===== config.mk =====
export PLATFORM = ihp-sg13g2
export DESIGN_NAME = mod15_seq_ctrl
export DESIGN_NICKNAME = d
export VERILOG_FILES = /design/src/rtl/mod15_seq_pkg.sv /design/src/rtl/rr_arb2.sv /design/src/rtl/mod15_seq_ctrl.sv
export SDC_FILE = /design/constraint.sdc
export NUM_CORES = 1
export LEC_CHECK = 0
export ABC_CLOCK_PERIOD_IN_PS = 3400
export BUFFER_PORTS_ARGS = -buffer_cell sg13g2_buf_2
export CAP_MARGIN = 20
export CELL_PAD_IN_SITES_DETAIL_PLACEMENT = 0
export CELL_PAD_IN_SITES_GLOBAL_PLACEMENT = 1
export CORE_UTILIZATION = 37
export CTS_CLUSTER_SIZE = 6
export DETAILED_ROUTE_END_ITERATION = 6
export PLACE_DENSITY = 0.77
export SETUP_SLACK_MARGIN = 0.05
export SYNTH_ARGS = -nofsm -noshare
export SYNTH_HDL_FRONTEND = slang
export SYNTH_SLANG_ARGS = --single-unit

===== constraint.sdc =====
create_clock -name clk -period 3.4 [get_ports clk]
set_input_delay 1.02 -clock clk [delete_from_list [all_inputs] [get_ports clk]]
set_output_delay 1.02 -clock clk [all_outputs]
set_load 0.005 [all_outputs]

===== src/rtl/mod15_seq_pkg.sv =====
// Shared types and constants for the mod-15 counter command sequencer.
package mod15_seq_pkg;

  typedef enum logic [1:0] {
    OP_READ = 2'b00,
    OP_LOAD = 2'b01,
    OP_UP   = 2'b10,
    OP_DOWN = 2'b11
  } op_t;

  typedef enum logic [1:0] {
    S_IDLE,
    S_LOAD,
    S_RUN,
    S_DONE
  } state_t;

  // Highest value the counter reaches counting up before wrapping to 0.
  localparam int CNT_WRAP = 14;

endpackage


===== src/rtl/rr_arb2.sv =====
// Two-way round-robin arbiter; the last winner loses a tie on the next contest.
module rr_arb2 (
  input  logic       clk,
  input  logic       rst,
  input  logic [1:0] valid,
  input  logic       enable,
  output logic [1:0] grant,
  output logic       grant_id
);

  logic last_grant;

  always_comb begin
    grant_id = 1'b0;
    if (valid == 2'b11) grant_id = ~last_grant;
    else if (valid[1])  grant_id = 1'b1;
    grant = 2'b00;
    if (enable && (|valid)) grant[grant_id] = 1'b1;
  end

  // A grant is only issued against a valid request, so any grant is an accept.
  always_ff @(posedge clk) begin
    if (rst)           last_grant <= 1'b1;
    else if (|grant)   last_grant <= grant_id;
  end

endmodule


===== src/rtl/mod15_seq_ctrl.sv =====
// Command sequencer and 2-way arbiter driving a mod-15 up/down counter.
// Optional macro MOD15_SEQ_ABORT_EN adds an abort input for RUN and a resp_aborted flag.
module mod15_seq_ctrl
  import mod15_seq_pkg::*;
#(
  parameter int CNT_W  = 4,
  parameter int STEP_W = 4
) (
  input  logic              clk,
  input  logic              rst,
  input  logic              req0_valid,
  output logic              req0_ready,
  input  logic [1:0]        req0_op,
  input  logic [STEP_W-1:0] req0_arg,
  input  logic              req1_valid,
  output logic              req1_ready,
  input  logic [1:0]        req1_op,
  input  logic [STEP_W-1:0] req1_arg,
  output logic              cnt_load,
  output logic              cnt_mode,
  output logic [CNT_W-1:0]  cnt_data,
  input  logic [CNT_W-1:0]  cnt_value,
`ifdef MOD15_SEQ_ABORT_EN
  input  logic              abort,
  output logic              resp_aborted,
`endif
  output logic              resp_valid,
  output logic              resp_id,
  output logic [CNT_W-1:0]  resp_value,
  output logic              busy
);

  state_t            state;
  op_t               op_q;
  op_t               op_in;
  logic [STEP_W-1:0] arg_q;
  logic [STEP_W-1:0] arg_in;
  logic [STEP_W-1:0] step_q;
  logic              id_q;
  logic              resp_id_q;
  logic [CNT_W-1:0]  resp_value_q;
  logic [1:0]        grant;
  logic              grant_id;
  logic              accept;
  logic              run_abort;

`ifdef MOD15_SEQ_ABORT_EN
  assign run_abort = abort;
`else
  assign run_abort = 1'b0;
`endif

  rr_arb2 u_arb (
    .clk      (clk),
    .rst      (rst),
    .valid    ({req1_valid, req0_valid}),
    .enable   ((state == S_IDLE) && !rst),
    .grant    (grant),
    .grant_id (grant_id)
  );

  assign accept     = |grant;
  assign req0_ready = grant[0];
  assign req1_ready = grant[1];
  assign op_in      = op_t'(grant_id ? req1_op : req0_op);
  assign arg_in     = grant_id ? req1_arg : req0_arg;

  always_ff @(posedge clk) begin
    if (rst) begin
      state        <= S_IDLE;
      step_q       <= '0;
      id_q         <= 1'b0;
      resp_id_q    <= 1'b0;
      resp_value_q <= '0;
    end else begin
      case (state)
        S_IDLE: if (accept) begin
          op_q   <= op_in;
          arg_q  <= arg_in;
          id_q   <= grant_id;
          step_q <= arg_in;
          case (op_in)
            OP_LOAD:        state <= S_LOAD;
            OP_UP, OP_DOWN: state <= (arg_in != '0) ? S_RUN : S_DONE;
            default:        state <= S_DONE;
          endcase
        end
        S_LOAD: state <= S_DONE;
        // The counter steps on every RUN cycle, including the one that exits.
        S_RUN: begin
          step_q <= step_q - STEP_W'(1);
          if ((step_q == STEP_W'(1)) || run_abort) state <= S_DONE;
        end
        S_DONE: begin
          resp_id_q    <= id_q;
          resp_value_q <= cnt_value;
          state        <= S_IDLE;
        end
        default: state <= S_IDLE;
      endcase
    end
  end

  // The counter has no enable: every non-RUN state reloads its own value.
  always_comb begin
    cnt_load = 1'b1;
    cnt_mode = 1'b0;
    cnt_data = cnt_value;
    case (state)
      S_LOAD: cnt_data = arg_q[CNT_W-1:0];
      S_RUN: begin
        cnt_load = 1'b0;
        cnt_mode = (op_q == OP_UP);
      end
      default: ;
    endcase
  end

  assign busy       = (state != S_IDLE);
  assign resp_valid = (state == S_DONE) && !rst;
  assign resp_id    = (state == S_DONE) ? id_q : resp_id_q;
  assign resp_value = (state == S_DONE) ? cnt_value : resp_value_q;

`ifdef MOD15_SEQ_ABORT_EN
  logic aborted_q;

  always_ff @(posedge clk) begin
    if (rst)                             aborted_q <= 1'b0;
    else if ((state == S_IDLE) && accept) aborted_q <= 1'b0;
    else if (state == S_RUN)             aborted_q <= abort;
  end

  assign resp_aborted = resp_valid && aborted_q;
`endif

endmodule


Word level (Yosys, flattened, before mapping) --
Index checks and enable logic that the tools add are counted.
Storage, ports and cells: bits in registers 19, bits of input ports 20, output and inout port bits 15, word-level logic and storage cells 59
Operators by class: add/sub/neg operators 1, magnitude comparators 2, equal/unequal tests 11, mux-type cells 19, bitwise gates (word level) 2, reduce and logical (&&, ||, !) cells 16
Operators by type and width (count):
- $mux 4 | 4
- $eq 2x2->1 const B | 6
- $mux 2 | 4
- $pmux 2 s4 | 1
- $pmux 4 s2 | 1
- $mux 1 | 7
- $reduce_and 2->1 | 3
- $reduce_or 2->1 | 3
- $eq 2x1->1 const B | 2
- $eq 4x1->1 const B | 1
- $logic_and 1x1->1 | 4
- $ne 2x2->1 const B | 2
- $pmux 2 s2 | 1
- $reduce_bool 2->1 | 2
- $reduce_bool 4->1 | 1
- $sub 4x1->4 const B | 1
- $reduce_and 3->1 | 1
- $logic_not 2->1 | 1
- $lt 1x2->1 const B | 1
- $not 1->1 | 2
- $demux 1 s1 | 1
- $ge 1x1->1 const B | 1
- $logic_not 1->1 | 1

Longest topological paths before layout --
Gate-level depths: netlist (run 1).
depth in word-level cells 10, gate-level depth with buffers 7, mapped depth without buffers 7

Cells and area by module --
From an unflattened synthesis (run 1), not the netlist that was laid out.
Unflattened totals: cell total of the unflattened synthesis 114, area, all modules 2015.8 um2
Modules (own cells, without submodules):
- mod15_seq_ctrl | instances 1, cells each 103, area each 1874.2 um2, seq. area each 881.8 um2
- rr_arb2 | instances 1, cells each 11, area each 141.5 um2, seq. area each 49.0 um2

Least setup slack after synthesis (run 1) --
Ideal clock, no wire load.
path kind input to output, start point input port rst, end point output port req0_ready, data arrival time 1.406 ns, data required time 2.380 ns, path slack 0.974 ns, cell stages on the path 3, path buffers 1, path through buf_1 or3_1 nor2_1
Between the ends: word-level cells in the longest chain between the ends 4
Ends and longest elaborated chain:
- from (decl) | RTL line mod15_seq_ctrl.sv:10 | input logic rst,
- $logic_not 1->1 | RTL line mod15_seq_ctrl.sv:57 | .enable ((state == S_IDLE) && !rst),
- $logic_and 1x1->1 | RTL line mod15_seq_ctrl.sv:57
- $logic_and 1x1->1 | RTL line rr_arb2.sv:18 | if (enable && (|valid)) grant[grant_id] = 1'b1;
- $mux 2 | RTL line rr_arb2.sv:18
- to (decl) | RTL line mod15_seq_ctrl.sv:12 | output logic req0_ready,
Every way passes these cells.

Worst setup path after layout (run 1) --
start point input port req1_valid, end point output port req0_ready
Between the ends: word-level cells in the longest chain between the ends 7, elaborated cells on any way between the ends 11, those cells by class 2 x order compare; 1 x eq/ne; 5 x mux; 3 x reduce/logical
Ends and longest elaborated chain:
- from (decl) | RTL line mod15_seq_ctrl.sv:15 | input logic req1_valid,
- $eq 2x2->1 / $mux 1 (equally long branches) | RTL line rr_arb2.sv:15, rr_arb2.sv:16
- $mux 1 | RTL line rr_arb2.sv:15 | if (valid == 2'b11) grant_id = ~last_grant;
- $lt 1x2->1 (implied by the code) / $ge 1x1->1 (equally long branches) | RTL line rr_arb2.sv:18
- $logic_and 1x1->1 (implied by the code) | RTL line rr_arb2.sv:18
- $mux 1 (implied by the code) | RTL line rr_arb2.sv:18
- $demux 1 s1 | RTL line rr_arb2.sv:18
- $mux 2 (*) | RTL line rr_arb2.sv:18
Every way passes the cells marked *; elsewhere a longest branch is shown, timed or not.

==> results of run 1 <==
-- flip-flops by register name, indices dropped and copies added (netlist names) --
name / cells
u_arb.last_grant: 1
resp_value_q: 4
resp_id_q: 1
id_q: 1
step_q: 4
op_q: 2
state: 2
arg_q: 4
-- final timing paths --
kind                    from    endpoint  slack, ps  depth (start not counted)
setup / recovery  req1_valid  req0_ready        820                          5
hold / removal       op_q[1]     op_q[1]        310                          2
setup reg to reg    state[0]    state[0]       2180                          6
hold reg to reg      op_q[1]     op_q[1]        310                          2
-- cells in the mapped netlist (2+ instances only) --
cell and number:
a21oi_1 4, a221oi_1 2, and2_1 2, buf_1 2
dfrbpq_1 19, inv_1 5, inv_2 2, mux2_1 17
nand2_1 13, nand2b_1 2, nand3_1 5, nand3b_1 2
nor2_1 8, nor2b_1 7, nor3_1 4, o21ai_1 9
or4_1 3
-- worst register-to-register path: cells and delay by family (launching register included) --
family                 cells  stage delay (ps)
DFF                        1              230
AOI/OAI and AO/OA          1              160
buffers and inverters      2              290
and+or+nand+nor            3              400
-- cell families (layout without fill, tap and decap cells) --
kind of cell	Yosys count	in the layout
other cells	1	19
mux	17	17
flops	19	19
simple gates	51	51
buf+inv	10	51
compound gates	17	17
-- final cells by class --
class / instances / share of cell area
Multi-Input combinational cell: 85 / 0.382
Sequential cell: 19 / 0.377
Timing Repair Buffer: 38 / 0.137
Tie cell: 19 / 0.0558
Clock buffer: 5 / 0.0294
Inverter: 7 / 0.0169
Clock inverter: 1 / 0.00220
-- where the power goes --
group          total [W]  switching (W)  internal, W
logic           0.000157      0.0000797    0.0000768
clock network   0.000105      0.0000504    0.0000549
registers       0.000394      0.0000201     0.000374
total           0.000656       0.000150     0.000505
-- per-stage QoR --
step / utilization / total power (W)
4_1_cts: 0.504 / 0.000662
2_1_floorplan: - / 0.000496
3_5_place_dp: 0.488 / 0.000555
6_report: 0.504 / 0.000656
3_3_place_gp: 0.488 / 0.000552
5_1_grt: 0.504 / 0.000694
-- metal layers --
metal / wire, um / part of all wire / up-vias / GRT usage
Metal5: 0 / 0 / - / 0
Metal1: - / - / 517 / -
Metal4: 74 / 0.018 / 0 / 0
Metal2: 2280 / 0.57 / 414 / 0.132
Metal3: 1660 / 0.41 / 21 / 0.0853
==> qor.yml, run 1 <==
sta:
  finalSetupViolCount: 0
  drv_fanout: 0
  layout_setup_ws_ps: 819
  whs_ps: 310
  tightestPinTransition_ps: 259
  period_share: 0.759
  fmax_mhz: 387
  rsz0062_at_grt: "no"
  final_hold_viol_count: 0
  fin_tns_setup_ps: 0
  fin_crit_ps: 2580
  relSlewSlack: 0.897
  drv_slew: 0
  skew_ps: 7.12
logic_synthesis:
  avgSynthCellArea_sq_um: 16.9
  ys.flop_type: "dfrbpq_1"
  yosys-mux-area-fraction: 0.158
  synth_simple_gate_area_frac: 0.239
  yosysTopAreaCell: "dfrbpq_1"
  synth_comb_area_leader: "simple AND/OR/NAND/NOR gates"
  synth_compound_area_frac: 0.0876
  ys_seq_elements: 19
  ys_warn_count: 1
  syn_inst: 115
  ys_types: 26
  synthTopCellsByArea: "dfrbpq_1 48%, mux2_1 16%, nand2_1 4.8%"
  netlist_area_sq_um: 1950
  synth_xor_area_frac: 0
  yosys.area.top_type_share: 0.478
  yosysSeqAreaShare: 0.478
floorplanning:
  tap_cells: 0
  die_w_um: 108
  core-area_sq_um: 4900
  start_util: 0.397
  pin_count: 35
  fp.dieH_um: 108
  rows: 18
  die_area_sq_um: 11600
cells_and_area:
  syn2layout_area_growth_pct: 26.8
  final_common_cell: "buf_2"
  fillers: 300
  drive_gt1_frac: 0.247
  layout.nets: 195
  final_cell_mix: "34 x buf_2, 19 x dfrbpq_1, 19 x tiehi"
  fin_area_sq_um: 2470
  diodes: 0
  final_cells: 174
  multiInputGateArea_sq_um: 943
  regArea_sq_um: 931
drt:
  drt_iter0_markers: 70
  via_per_inst: 5.47
  drc: 0
  ant_nets: 0
  wl_per_cell_um: 23.0
  drt_wl_total_mm: 4.01
  drt_pass1_iterations: 4
  dr_total_vias: 952
worst_setup_path:
  cp_top_family: "simple AND/OR/NAND/NOR gates"
  setup.worst_path.start_class: "input port"
  critPathMaxFanout: 5
  path_class: "in2out"
  cp_data_arrival_time_ps: 1560
  slowest_delay_ps: 210
  crit_path_end_kind: "output pin"
  crit_buf_inv: 2
  cpMaxStageDelayCell: "or3_1"
  worstPathCellList: "buf_2 > nor2_1 > or3_1 > nor2_1 > buf_2"
  worst-endpoint-required_ps: 2380
global_route:
  grt_pass1_vias: 1052
  grt_max_degree: 9
  gr-total-overflow: 0
  grt_use_total: 0.0530
  grt_pass1_wl_mm: 6.56
  antenna_found_initial: 0
clock_tree:
  cts_buffer_depth: 2
  cts_tree: "done"
  cts.sinks: 19
  cts_max_level: 2
  numCtsBuffers: 5
  cts_hold_buf: 0
  insertion_delay_ps: 190
  clkTransAtPathRegs_ps: 40
  root_buffer: "buf_4"
  cts_resized: 0
  cts_setup_buffers: 0
power_and_ir_drop:
  ir_drop_uv: 792
  power.density_nw_per_um2: 266
  power_leakage_nw: 162
placed_design:
  routabilityCongestion: 0.516
  io_buffers: 34
  placedInstanceArea_sq_um: 2390
  post-place-ws_ps: 808
  dpl.cell_count: 168
  dp_hpwl_mm: 3.35
outcome:
  status: "finished, final reports clean"
run:
  drv_cap: 0
hold_path:
  min_path_type: "reg2reg"
Note: power is estimated with default switching activity, not from simulation.
==> inputs of run 2 (changes only) <==
--- a/config.mk
+++ b/config.mk
@@ -5,7 +5,7 @@
 export SDC_FILE = /design/constraint.sdc
 export NUM_CORES = 1
 export LEC_CHECK = 0
-export ABC_CLOCK_PERIOD_IN_PS = 3400
+export ABC_CLOCK_PERIOD_IN_PS = 2100
 export BUFFER_PORTS_ARGS = -buffer_cell sg13g2_buf_2
 export CAP_MARGIN = 20
 export CELL_PAD_IN_SITES_DETAIL_PLACEMENT = 0
@@ -13,7 +13,7 @@
 export CORE_UTILIZATION = 37
 export CTS_CLUSTER_SIZE = 6
 export DETAILED_ROUTE_END_ITERATION = 6
-export PLACE_DENSITY = 0.77
+export PLACE_DENSITY = 0.8
 export SETUP_SLACK_MARGIN = 0.05
 export SYNTH_ARGS = -nofsm -noshare
 export SYNTH_HDL_FRONTEND = slang
==> constraint.sdc (replaced) <==
create_clock -name clk -period 2.1 [get_ports clk]
set_input_delay 0.63 -clock clk [delete_from_list [all_inputs] [get_ports clk]]
set_output_delay 0.63 -clock clk [all_outputs]
set_load 0.005 [all_outputs]
==> qor.yml, run 2 (same netlist as run 1, synthesis figures left out) <==
outcome:
  status: "finished, final reports clean"
cells_and_area:
  regArea_sq_um: 931
  fillers: 303
  drive_gt1_frac: 0.247
  final_common_cell: "buf_2"
  layout.nets: 195
  top_regs: "arg_q: 4 flops, resp_value_q: 4 flops, step_q: 4 flops"
  final_cell_mix: "34 x buf_2, 19 x dfrbpq_1, 19 x tiehi"
  multiInputGateArea_sq_um: 943
  diodes: 0
  syn2layout_area_growth_pct: 26.8
sta:
  drv_slew: 0
  period_share: 0.846
  layout_setup_ws_ps: 323
  skew_ps: 1.49
  tightestPinTransition_ps: 295
  finalSetupViolCount: 0
  fin_crit_ps: 1780
  fmax_mhz: 563
  fin_tns_setup_ps: 0
  whs_ps: 304
  rsz0062_at_grt: "no"
  drv_fanout: 0
  relSlewSlack: 0.882
  final_hold_viol_count: 0
clock_tree:
  cts_hold_buf: 0
  cts_setup_buffers: 0
  insertion_delay_ps: 180
  cts_resized: 0
  cts_max_level: 2
  root_buffer: "buf_4"
  clkTransAtPathRegs_ps: 40
  numCtsBuffers: 5
  cts.sinks: 19
  cts_tree: "done"
  cts_buffer_depth: 2
drt:
  via_per_inst: 5.26
  drt_wl_total_mm: 3.89
  drc: 0
  wl_per_cell_um: 22.4
  drt_iter0_markers: 31
  drt_pass1_iterations: 3
  ant_nets: 0
  dr_total_vias: 915
worst_setup_path:
  worstPathCellList: "buf_2 > nor2_1 > or3_1 > nor2_1 > buf_2"
  path_class: "in2out"
  slowest_delay_ps: 170
  crit_path_end_kind: "output pin"
  critPathMaxFanout: 5
  cp_data_arrival_time_ps: 1150
  cpMaxStageDelayCell: "or3_1"
  setup.worst_path.start_class: "input port"
  worst-endpoint-required_ps: 1470
global_route:
  gr-total-overflow: 0
  grt_max_degree: 9
  antenna_found_initial: 0
  grt_pass1_wl_mm: 6.30
  grt_use_total: 0.0519
  grt_pass1_vias: 1031
power_and_ir_drop:
  power.density_nw_per_um2: 427
  clockPowerShare: 0.158
  p_int_w: 0.000818
  power_leakage_nw: 161
  pwr-share-comb: 0.238
  power_frac_seq: 0.603
  ir_drop_uv: 2370
  switching_power_w: 0.000236
  swShare: 0.224
floorplanning:
  tap_cells: 0
  pin_count: 35
  die_area_sq_um: 11600
  rows: 18
  die_w_um: 108
  fp.dieH_um: 108
  start_util: 0.397
  core-area_sq_um: 4900
placed_design:
  io_buffers: 34
  post-place-ws_ps: 316
  dp_hpwl_mm: 3.22
  routabilityCongestion: 0.559
run:
  drv_cap: 0
hold_path:
  min_path_type: "reg2reg"
## run 2: power by group through the flow
stage	Clock [W]	Combinational, W	Sequential (W)
2_1_floorplan	0	0.000170	0.000633
3_3_place_gp	0	0.000252	0.000641
3_5_place_dp	0	0.000253	0.000643
4_1_cts	0.000175	0.000255	0.000637
5_1_grt	0.000191	0.000286	0.000643
6_report	0.000167	0.000251	0.000636
## run 2: per-stage QoR
stage	cell area, sq um	util	cells	total power, W
after floorplan	2080	-	133	0.000803
after global placement	2390	0.488	168	0.000893
after detailed placement	2390	0.488	168	0.000896
after CTS	2470	0.504	174	0.00107
after global routing	2470	0.504	174	0.00112
final	2470	0.504	174	0.00105
## run 2: final timing paths
check / startpoint / end / slack [ps] / cells after the start
min reg2reg: op_q[1] / op_q[1] / 300 / 2
max reg2reg: state[1] / step_q[3] / 910 / 7
min: op_q[1] / op_q[1] / 300 / 2
max: req1_valid / req0_ready / 320 / 5
## run 2: layout make-up
type | instances | share of cell area
inverter | 7 | 0.0169
sequential | 19 | 0.377
timing repair buffer | 38 | 0.137
multi-input combinational | 85 | 0.382
clock inverter | 1 | 0.00220
clock buffer | 5 | 0.0294
tie | 19 | 0.0558
## run 2: critical path, delay by kind of cell
kind          cells  cell delay (ps)
buf+inv           2              160
simple gates      3              360
## run 2: metal layers
layer   up-vias  global-route usage  routed length (um)
Metal1      517                   -                   -
Metal2      392               0.125                2040
Metal3        6              0.0870                1810
Metal4        0                   0                  39
Metal5        -                   0                   0
==> inputs of run 3 (changes only) <==
--- a/config.mk
+++ b/config.mk
@@ -5,7 +5,8 @@
 export SDC_FILE = /design/constraint.sdc
 export NUM_CORES = 1
 export LEC_CHECK = 0
-export ABC_CLOCK_PERIOD_IN_PS = 2100
+export ABC_AREA = 1
+export ABC_CLOCK_PERIOD_IN_PS = 1800
 export BUFFER_PORTS_ARGS = -buffer_cell sg13g2_buf_2
 export CAP_MARGIN = 20
 export CELL_PAD_IN_SITES_DETAIL_PLACEMENT = 0
@@ -13,7 +14,7 @@
 export CORE_UTILIZATION = 37
 export CTS_CLUSTER_SIZE = 6
 export DETAILED_ROUTE_END_ITERATION = 6
-export PLACE_DENSITY = 0.8
+export PLACE_DENSITY = 0.79
 export SETUP_SLACK_MARGIN = 0.05
 export SYNTH_ARGS = -nofsm -noshare
 export SYNTH_HDL_FRONTEND = slang
==> constraint.sdc (replaced) <==
create_clock -name clk -period 1.8 [get_ports clk]
set_input_delay 0.54 -clock clk [delete_from_list [all_inputs] [get_ports clk]]
set_output_delay 0.54 -clock clk [all_outputs]
set_load 0.005 [all_outputs]
==> qor.yml, run 3 <==
outcome:
  status: "finished, final reports clean"
floorplanning:
  start_util: 0.383
  die_area_sq_um: 11800
  die_w_um: 109
  tap_cells: 0
  rows: 19
  core-area_sq_um: 5240
  pin_count: 35
  fp.dieH_um: 109
logic_synthesis:
  yosysTopAreaCell: "dfrbpq_1"
  avgSynthCellArea_sq_um: 13.8
  ys_warn_count: 1
  ys_types: 19
  ys_seq_elements: 19
  netlist_area_sq_um: 2000
  syn_inst: 145
  synthTopCellsByArea: "dfrbpq_1 46%, nand2_1 14%, a21oi_1 6.8%"
  synth.most_common_cell: "nand2_1"
  synth_common_cells: "39 x nand2_1, 19 x dfrbpq_1, 15 x a21oi_1, 13 x nor2_1"
  yosysSeqAreaShare: 0.464
  ys.flop_type: "dfrbpq_1"
  yosys.area.top_type_share: 0.464
global_route:
  gr-total-overflow: 0
  grt_max_degree: 9
  grt_use_total: 0.0531
  antenna_found_initial: 0
  grt_pass1_wl_mm: 6.85
  grt_pass1_vias: 1133
power_and_ir_drop:
  power_leakage_nw: 178
  pwr-share-comb: 0.211
  p_int_w: 0.000884
  switching_power_w: 0.000256
  power_frac_seq: 0.616
  power.density_nw_per_um2: 451
  swShare: 0.225
  ir_drop_uv: 5100
  clockPowerShare: 0.173
worst_setup_path:
  slowest_delay_ps: 180
  cp_data_arrival_time_ps: 1100
  setup.worst_path.start_class: "input port"
  path_class: "in2out"
  worst-endpoint-required_ps: 1260
  crit_path_end_kind: "output pin"
  r2r_start: "state[0]"
  worst-r2r-cell-count: 6
  rrSetupSlack_ps: 680
  r2r_end: "op_q[0]"
  cpMaxStageDelayCell: "nand3_1"
  critPathMaxFanout: 6
  worstPathCellList: "buf_2 > inv_1 > nand3_1 > nor2_1 > buf_2"
  crit_top_cell: "buf_2"
sta:
  fmax_mhz: 610
  final_hold_viol_count: 0
  fin_crit_ps: 1640
  skew_ps: 2.43
  finalSetupViolCount: 0
  drv_slew: 0
  relSlewSlack: 0.920
  rsz0062_at_grt: "no"
  period_share: 0.910
  tightestPinTransition_ps: 200
  whs_ps: 304
  drv_fanout: 0
  fin_tns_setup_ps: 0
drt:
  drt_wl_total_mm: 4.26
  drc: 0
  ant_nets: 0
  dr_total_vias: 1031
  via_per_inst: 5.03
  drt_pass1_iterations: 4
  routed-wl-metal3_mm: 1.96
  drt_iter0_markers: 35
  wl_metal4_um: 61
  wl_per_cell_um: 20.8
  metal2_length_mm: 2.24
cells_and_area:
  layout.nets: 226
  final_cell_mix: "39 x nand2_1, 34 x buf_2, 19 x dfrbpq_1, 19 x tiehi, 15 x a21oi_1"
  diodes: 0
  syn2layout_area_growth_pct: 26.2
  multiInputGateArea_sq_um: 954
  top_regs: "arg_q: 4 flops, resp_value_q: 4 flops, step_q: 4 flops"
  final_common_cell: "nand2_1"
  regArea_sq_um: 931
  fillers: 336
  drive_gt1_frac: 0.234
clock_tree:
  cts_tree: "done"
  cts_resized: 0
  cts_hold_buf: 0
  clkTransAtPathRegs_ps: 40
  cts_max_level: 2
  cts_buffer_depth: 2
  numCtsBuffers: 5
  cts.sinks: 19
  insertion_delay_ps: 180
  cts_setup_buffers: 0
  root_buffer: "buf_4"
placed_design:
  routabilityCongestion: 0.527
  io_buffers: 34
  dp_hpwl_mm: 3.51
run:
  drv_cap: 0
hold_path:
  whs_path_depth: 2
  min_path_type: "reg2reg"
  min_from: "step_q[2]"
  holdPathEnd: "step_q[2]"
==> run 3: changes by cell type after synthesis, moves of 3 or more <==
cell and delta:
nand3_1 +7, mux2_1 -11, or4_1 -3, nor2b_1 -6, inv_1 +7, nand2_1 +26, nand2b_1 +3, nor2_1 +5
a21oi_1 +11, nand2_2 +3
==> run 3: how the worst max path moves through the flow <==
| stage | startpoint | end | slack (ps) | cells after the start |
|---|---|---|---|---|
| 2_1_floorplan | rst | req1_ready | 400 | 4 |
| 5_1_grt | rst | req0_ready | 90 | 5 |
| 4_1_cts | rst | req0_ready | 170 | 5 |
| 6_report | rst | req0_ready | 160 | 5 |
| 3_3_place_gp | rst | req0_ready | 200 | 5 |
| 3_5_place_dp | rst | req0_ready | 180 | 5 |
==> run 3: layer usage <==
| layer | up-vias | GRT usage | part of all wire |
|---|---|---|---|
| Metal2 | 437 | 0.128 | 0.53 |
| Metal5 | - | 0 | 0 |
| Metal1 | 582 | - | - |
| Metal4 | 0 | 0.00162 | 0.014 |
| Metal3 | 12 | 0.0880 | 0.46 |
==> run 3: cells by family (layout without fill, tap and decap cells) <==
family          after synthesis  in the layout  synth area share
compound gates               23             23             0.104
flops                        19             19             0.464
mux                           6              6            0.0543
other cells                   1             19           0.00362
simple gates                 79             79             0.318
buf+inv                      17             59            0.0561
==> run 3: metrics by stage <==
stage	utilization	cell area [sq um]	std cells	total power, W	setup WS [ps]
global route	0.483	2530	205	0.00121	86.0
finish	0.483	2530	205	0.00114	161
detailed placement	0.468	2450	199	0.000951	177
floorplan	-	2140	163	0.000861	398
CTS	0.483	2530	205	0.00115	172
global placement	0.468	2450	199	0.000946	198
==> run 3: layout make-up <==
| type | instances | share of cell area |
|---|---|---|
| sequential | 19 | 0.368 |
| multi-input combinational | 108 | 0.377 |
| tie | 19 | 0.0545 |
| inverter | 15 | 0.0359 |
| clock buffer | 5 | 0.0287 |
| clock inverter | 1 | 0.00215 |
| timing repair buffer | 38 | 0.133 |
==> run 3: power groups by stage <==
stage / registers (W) / clock network [W] / logic (W)
6_report: 0.000702 / 0.000197 / 0.000241
5_1_grt: 0.000708 / 0.000227 / 0.000274
4_1_cts: 0.000703 / 0.000205 / 0.000243
3_5_place_dp: 0.000709 / 0 / 0.000242
3_3_place_gp: 0.000708 / 0 / 0.000238
2_1_floorplan: 0.000699 / 0 / 0.000162
==> run 3: critical path, delay by kind of cell <==
| family | cells | cell delay (ps) |
|---|---|---|
| buf+inv | 3 | 290 |
| simple gates | 2 | 270 |
